`src/rtl/bus_arbiter_pkg.sv`:
```
// Shared definitions for the round-robin bus arbiter.
package bus_arbiter_pkg;

  typedef enum logic {
    ARB_IDLE  = 1'b0,
    ARB_GRANT = 1'b1
  } arb_state_e;

endpackage

```
`src/rtl/bus_arbiter_rr_pick.sv`:
```
// Combinational rotating priority encoder: first set req bit after index last_i, wrapping.
module rr_pick #(
  parameter int NUM_REQ   = 4,
  parameter int SEL_WIDTH = 2
) (
  input  logic [NUM_REQ-1:0]   req_i,
  input  logic [SEL_WIDTH-1:0] last_i,
  output logic [NUM_REQ-1:0]   winner_o,
  output logic [SEL_WIDTH-1:0] idx_o,
  output logic                 any_o
);

  logic found;

  always_comb begin
    winner_o = '0;
    idx_o    = '0;
    found    = 1'b0;
    // Upper pass covers indices above last; lower pass wraps around up to last itself.
    for (int unsigned i = 0; i < NUM_REQ; i++) begin
      if (!found && req_i[i] && (i > 32'(last_i))) begin
        winner_o[i] = 1'b1;
        idx_o       = SEL_WIDTH'(i);
        found       = 1'b1;
      end
    end
    for (int unsigned i = 0; i < NUM_REQ; i++) begin
      if (!found && req_i[i] && (i <= 32'(last_i))) begin
        winner_o[i] = 1'b1;
        idx_o       = SEL_WIDTH'(i);
        found       = 1'b1;
      end
    end
    any_o = found;
  end

endmodule

```
`src/rtl/bus_arbiter.sv`:
```
// Round-robin bus arbiter with held grants and fair handoff.
// Define ARB_TIMEOUT_EN to bound tenure to TIMEOUT cycles when others are waiting.
module bus_arbiter
  import bus_arbiter_pkg::*;
#(
  parameter int NUM_REQ   = 4,
  parameter int SEL_WIDTH = 2,
  parameter int TIMEOUT   = 8
) (
  input  logic                 clk,
  input  logic                 reset,
  input  logic [NUM_REQ-1:0]   req,
  output logic [NUM_REQ-1:0]   grant,
  output logic [SEL_WIDTH-1:0] sel,
  output logic                 busy
);

  arb_state_e                 state_q, state_d;
  logic [NUM_REQ-1:0]         grant_q, grant_d;
  logic [SEL_WIDTH-1:0]       sel_q, sel_d;
  logic [SEL_WIDTH-1:0]       last_q, last_d;
  logic                       busy_q, busy_d;

  logic [NUM_REQ-1:0]         cand;
  logic [NUM_REQ-1:0]         win_oh;
  logic [SEL_WIDTH-1:0]       win_idx;
  logic                       win_any;
  logic                       owner_held;
  logic                       expired;
  logic                       take;

  // Masking out the owner means any candidate is a genuinely competing requester.
  assign cand       = req & ~grant_q;
  assign owner_held = |(req & grant_q);

  rr_pick #(
    .NUM_REQ  (NUM_REQ),
    .SEL_WIDTH(SEL_WIDTH)
  ) u_pick (
    .req_i   (cand),
    .last_i  (last_q),
    .winner_o(win_oh),
    .idx_o   (win_idx),
    .any_o   (win_any)
  );

`ifdef ARB_TIMEOUT_EN
  localparam int CNT_W = $clog2(TIMEOUT) + 1;

  logic [CNT_W-1:0] tenure_q, tenure_d;

  assign expired = (tenure_q == CNT_W'(TIMEOUT - 1));

  always_comb begin
    tenure_d = tenure_q;
    if (take) begin
      tenure_d = '0;
    end else if (state_q == ARB_GRANT && !expired) begin
      tenure_d = tenure_q + 1'b1;
    end
  end

  always_ff @(posedge clk) begin
    if (reset) tenure_q <= '0;
    else       tenure_q <= tenure_d;
  end
`else
  assign expired = 1'b0;
`endif

  always_comb begin
    state_d = state_q;
    grant_d = grant_q;
    sel_d   = sel_q;
    busy_d  = busy_q;
    last_d  = last_q;
    take    = 1'b0;
    case (state_q)
      ARB_IDLE: take = win_any;
      ARB_GRANT: begin
        if (!owner_held || expired) begin
          if (win_any) begin
            take = 1'b1;
          end else if (!owner_held) begin
            state_d = ARB_IDLE;
            grant_d = '0;
            busy_d  = 1'b0;
          end
        end
      end
      default: state_d = ARB_IDLE;
    endcase
    if (take) begin
      state_d = ARB_GRANT;
      grant_d = win_oh;
      sel_d   = win_idx;
      busy_d  = 1'b1;
      last_d  = win_idx;
    end
  end

  always_ff @(posedge clk) begin
    if (reset) begin
      state_q <= ARB_IDLE;
      grant_q <= '0;
      sel_q   <= '0;
      busy_q  <= 1'b0;
      last_q  <= SEL_WIDTH'(NUM_REQ - 1);
    end else begin
      state_q <= state_d;
      grant_q <= grant_d;
      sel_q   <= sel_d;
      busy_q  <= busy_d;
      last_q  <= last_d;
    end
  end

  assign grant = grant_q;
  assign sel   = sel_q;
  assign busy  = busy_q;

endmodule

```
`config.mk`:
```
export PLATFORM = asap7
export DESIGN_NAME = bus_arbiter
export DESIGN_NICKNAME = d
export VERILOG_FILES = /design/src/rtl/bus_arbiter_pkg.sv /design/src/rtl/bus_arbiter_rr_pick.sv /design/src/rtl/bus_arbiter.sv
export SDC_FILE = /design/constraint.sdc
export NUM_CORES = 1
export LEC_CHECK = 0
export ABC_AREA = 1
export BUFFER_PORTS_ARGS = -buffer_cell BUFx2_ASAP7_75t_R
export CAP_MARGIN = 10
export CORE_UTILIZATION = 55
export CORNER = TC
export CTS_CLUSTER_DIAMETER = 20
export DETAILED_ROUTE_END_ITERATION = 8
export MAX_ROUTING_LAYER = M5
export PLACE_DENSITY = 0.79
export SKIP_LAST_GASP = 1
export SYNTH_ARGS = -nofsm -noshare
export SYNTH_HDL_FRONTEND = slang
export SYNTH_SLANG_ARGS = --single-unit
```
`constraint.sdc`:
```
# times in ps, capacitances in fF
create_clock -name clk -period 400 [get_ports clk]
set_clock_uncertainty 20 [all_clocks]
set_input_delay 80 -clock clk [delete_from_list [all_inputs] [get_ports clk]]
set_output_delay 80 -clock clk [all_outputs]
set_load 5 [all_outputs]
```
==> flow_results.org <==
** Run status
- Outcome :: complete, no violations

** Detailed routing
- After detailed routing, the wire length on M2 is 68 µm.
- In the routed layout, each cell is associated on average with a via count of ~5.5.
- Post-detailed-route wirelength per cell :: 1.25 µm
- DRC marker count from the first detailed-route iteration :: 4
- The routed design has 155 µm of wire.
- For this run, design rule violations remaining after detail routing come to 0.
- After detailed routing, the M4 layer carries around 7 µm of wire.
- Across all layers, the routed design uses between 600 and 700 vias.
- The routed design uses 68 µm of M3 wire.
- Number of nets with antenna violations after routing :: 0
- Before antenna repair, the detailed router went through 2 iterations.

** Logic synthesis
- Ranked by total cell area, the synthesized netlist is headed by DFFHQNx1_ASAP7_75t_R 29%, NAND3x1_ASAP7_75t_R 9.6%, AOI21x1_ASAP7_75t_R 9.3%, NAND2x1_ASAP7_75t_R 7.8%, OAI21x1_ASAP7_75t_R 5.8%.
- Syn. warnings :: 1
- For this run, the register share of the synthesized area comes to 29.0%.
- Top cell type by total area after synthesis :: DFFHQNx1_ASAP7_75t_R
- Cell area after technology mapping :: roughly 10 µm²
- Area share of the largest cell type after synthesis :: 29.0%
- Cell count after synthesis :: 80
- Per-instance average area after synthesis :: approximately 0.13 µm²
- Synthesis produced a netlist with a net count of 86.
- Number of flip-flops and latches in the synthesized netlist :: 10
- In this run, distinct cell masters in the synthesized netlist total 21.

** Clock network
- Insertion delay to the later sink of the worst-skew pair :: 40 ps
- TritonCTS built the clock tree.
- Clock slew seen by the registers of the worst setup and hold paths :: between 20 and 25 ps
- Hold repair after CTS inserted 0 buffers.
- Clock tree synthesis selected as its root buffer the cell BUFx2_ASAP7_75t_R.
- Post-CTS setup buffer count :: 0
- For this design, the sink count on the clock tree is 10.
- Number of buffers created by CTS :: 3
- After clock tree synthesis, the repair step resized 0 gates.
- Total number of H-tree levels :: 1
- No sink is reached through more buffers than the 2 on the longest clock path.

** Min path
- Path class of the lowest-slack min-delay path :: in2reg
- The startpoint identified for the worst hold timing path is reset.
- Cell depth of the worst min-delay path :: 2
- End of the worst hold path :: grant[3]$_SDFFE_PP0P_

** Layout
- After the flow finishes, the layout carries non-filler instances totaling 124.
- Area growth from synthesis to final layout :: 19.2%
- Nets@finish :: 101
- Share of final-layout standard cells stronger than drive strength 1 :: 37.2%
- 0 antenna diodes ended up in the layout.
- Design Area, Final :: ~12 µm²

** Placed design
- Post-DP Area :: 11.6 µm²
- HPWL after detailed placement :: 128 µm
- The count of buffers added on input and output ports is 12.
- Gp weighted congestion :: 0.521
- Pre-CTS WS :: 71.2 ps
- Including well taps, the total number of placed cells is 120.

** GRT
- Largest net degree at the start of global routing :: 10
- Global-route usage over all layers :: 7.09%
- Via count of the first global-routing pass :: 658
- The total overflow left after global routing is 0.
- Global-route wire length before repair :: 272 µm

** Worst setup path
- The critical path is of the reg2reg type.
- STA classifies the critical path startpoint as a flip-flop.
- Of all nets on the critical path, the largest fanout is 9.
- Data arrival time of the critical path :: ~310 ps
- End of the worst register-to-register path :: last_q[1]$_SDFFE_PP1P_
- Data required, critical path :: between 400 and 500 ps
- The setup check on the worst reg-to-reg path leaves a slack of 97 ps.
- The worst register-to-register path begins at last_q[1]$_SDFFE_PP1P_.
- STA classifies the critical path endpoint as a flip-flop.
- Length in cells of the worst reg-to-reg path :: 8

** STA
- Setup ws final :: 96.6 ps
- Headroom to the max-slew limit came out at 73.1%.
- For the final routed database, the setup TNS stands at 0 ps.
- Setup repair after global routing left no endpoint under its margin.
- Final period demand of the worst path :: ~300 ps
- The number of max-slew violations in the final report came to 0.
- Final cycle utilization of the critical path :: 75.8%
- At the pin with the least slew margin, the transition time is 85.9 ps.
- For this run, the top clock speed supported by timing is 3.30 GHz.
- The hold violation total from the final report was 0.
- Setup-failing EPs final :: 0

** Pwr
- Proportion of total power due to net switching :: 46.8%
- Clk network pwr share :: 14.9%
- Power per Cell Area :: about 13000 nW/µm²
- In this run the static leakage power is 9.03 nW.
- Fraction of power consumed by sequential logic :: 33.8%
- The worst-case IR drop observed on VDD is between 2 and 3 mV.
- The analysis attributes to net switching a power of 0.0000724 W.
- Internal Power :: 0.0000824 W
- The completed layout was analyzed and its total power is 0.000155 W.
- Per report_power, the combinational group accounts for around 50% of the total.

** Floorplan
- The floorplan step defined a core boundary enclosing 17.1 µm².
- Measured along the x axis, the die boundary spans roughly 6.3 µm.
- For this design the top-level I/O count stands at 13.
- Initial standard-cell utilization of the core :: 58.9%
- DIE AREA :: slightly below 40 µm²
- After floorplanning, the core was divided into 15 placement rows.
- Vert. Die Dim :: 6.27 µm

** Run
- Max-Cap Viols :: 0
[synth_stat cells, drive strengths merged]
| cell | number |
|---|---|
| AND3 | 2 |
| OAI22 | 1 |
| INV | 17 |
| DFFHQN | 10 |
| NAND2 | 12 |
| AOI21 | 8 |
| NOR3 | 2 |
| AOI22 | 2 |
| AND2 | 3 |
| BUF | 2 |
| AO21 | 2 |
| OA21 | 3 |
| OR2 | 1 |
| OAI21 | 5 |
| NOR2 | 3 |
| NAND3 | 7 |
[cells in the final DEF (no fill, tap or decap), types with 3 or more instances in the layout]
| master | instances |
|---|---|
| INVx2_ASAP7_75t_R | 6 |
| INVx1_ASAP7_75t_R | 11 |
| DFFHQNx1_ASAP7_75t_R | 10 |
| AOI21x1_ASAP7_75t_R | 8 |
| AND2x2_ASAP7_75t_R | 3 |
| BUFx2_ASAP7_75t_R | 15 |
| NAND2x1_ASAP7_75t_R | 9 |
| NAND2x2_ASAP7_75t_R | 3 |
| OA21x2_ASAP7_75t_R | 3 |
| NAND3x1_ASAP7_75t_R | 6 |
| OAI21x1_ASAP7_75t_R | 5 |
[worst max path at each step]
| stage | endpoint | cells after the start | from | slack (ps) |
|---|---|---|---|---|
| floorplan | last_q[0]$_SDFFE_PP1P_ | 8 | last_q[1]$_SDFFE_PP1P_ | 109 |
| global placement | last_q[0]$_SDFFE_PP1P_ | 9 | req[3] | 75 |
| detailed placement | last_q[0]$_SDFFE_PP1P_ | 9 | req[1] | 71 |
| CTS | last_q[0]$_SDFFE_PP1P_ | 8 | last_q[1]$_SDFFE_PP1P_ | 96 |
| global route | last_q[0]$_SDFFE_PP1P_ | 8 | last_q[1]$_SDFFE_PP1P_ | 85 |
| finish | last_q[1]$_SDFFE_PP1P_ | 8 | last_q[1]$_SDFFE_PP1P_ | 97 |
[logic make-up (layout without fill, tap and decap cells)]
| family | after synthesis | count (layout) | share of synthesized area [%] |
|---|---|---|---|
| AND/OR/NAND/NOR | 30 | 30 | 36.9 |
| AO/OA/AOI/OAI | 21 | 21 | 24.2 |
| buffers and inverters | 19 | 33 | 9.87 |
| flip-flops | 10 | 10 | 29.0 |
[per-stage QoR]
stage / hold slack (ps) / utilization (%)
finish: 43.4 / 70.2
global route: 42.6 / 70.2
CTS: 42.9 / 70.2
detailed placement: 51.2 / 68.2
global placement: 50.0 / 68.2
floorplan: 57.5 / -
[per-layer routing]
layer / up-vias / share of wire [%] / track usage, %
M1: 282 / - / -
M2: 360 / 44 / 12.4
M3: 28 / 44 / 9.14
M4: 12 / 4.5 / 1.55
M5: 0 / 6.5 / 4.00
M6: 0 / 0 / -
M7: - / 0 / -
[critical path, cell delays in order, from the launching register on]
cell and delay [ps]:
DFFHQNx1_ASAP7_75t_R 82, NAND2x2_ASAP7_75t_R 21, NOR2x2_ASAP7_75t_R 19, NOR2x2_ASAP7_75t_R 16, NAND3x1_ASAP7_75t_R 17, NOR3x1_ASAP7_75t_R 19
AOI21x1_ASAP7_75t_R 47, OAI21x1_ASAP7_75t_R 29, NAND2x1_ASAP7_75t_R 19
[power by group through the flow]
| stage | registers [W] | clock network (W) | logic, W |
|---|---|---|---|
| 2_1_floorplan | 0.0000529 | 0 | 0.0000689 |
| 3_3_place_gp | 0.0000535 | 0 | 0.0000796 |
| 3_5_place_dp | 0.0000536 | 0 | 0.0000796 |
| 4_1_cts | 0.0000524 | 0.0000231 | 0.0000801 |
| 5_1_grt | 0.0000529 | 0.0000243 | 0.0000834 |
| 6_report | 0.0000523 | 0.0000231 | 0.0000795 |
[layout make-up]
type | count | area, µm²
repair buffers | 12 | 0.875
well taps | 30 | 0.875
clock buffers | 4 | 0.335
flip-flops and latches | 10 | 2.92
inverters | 17 | 0.831
fillers | 91 | 5.09
multi-input cells | 51 | 6.14
[flip-flops by register name (all words and copies together), names as in the netlist]
name	flops
busy	1
state_q	1
grant	4
last_q	2
sel	2
(Power assumes the default switching activity.)
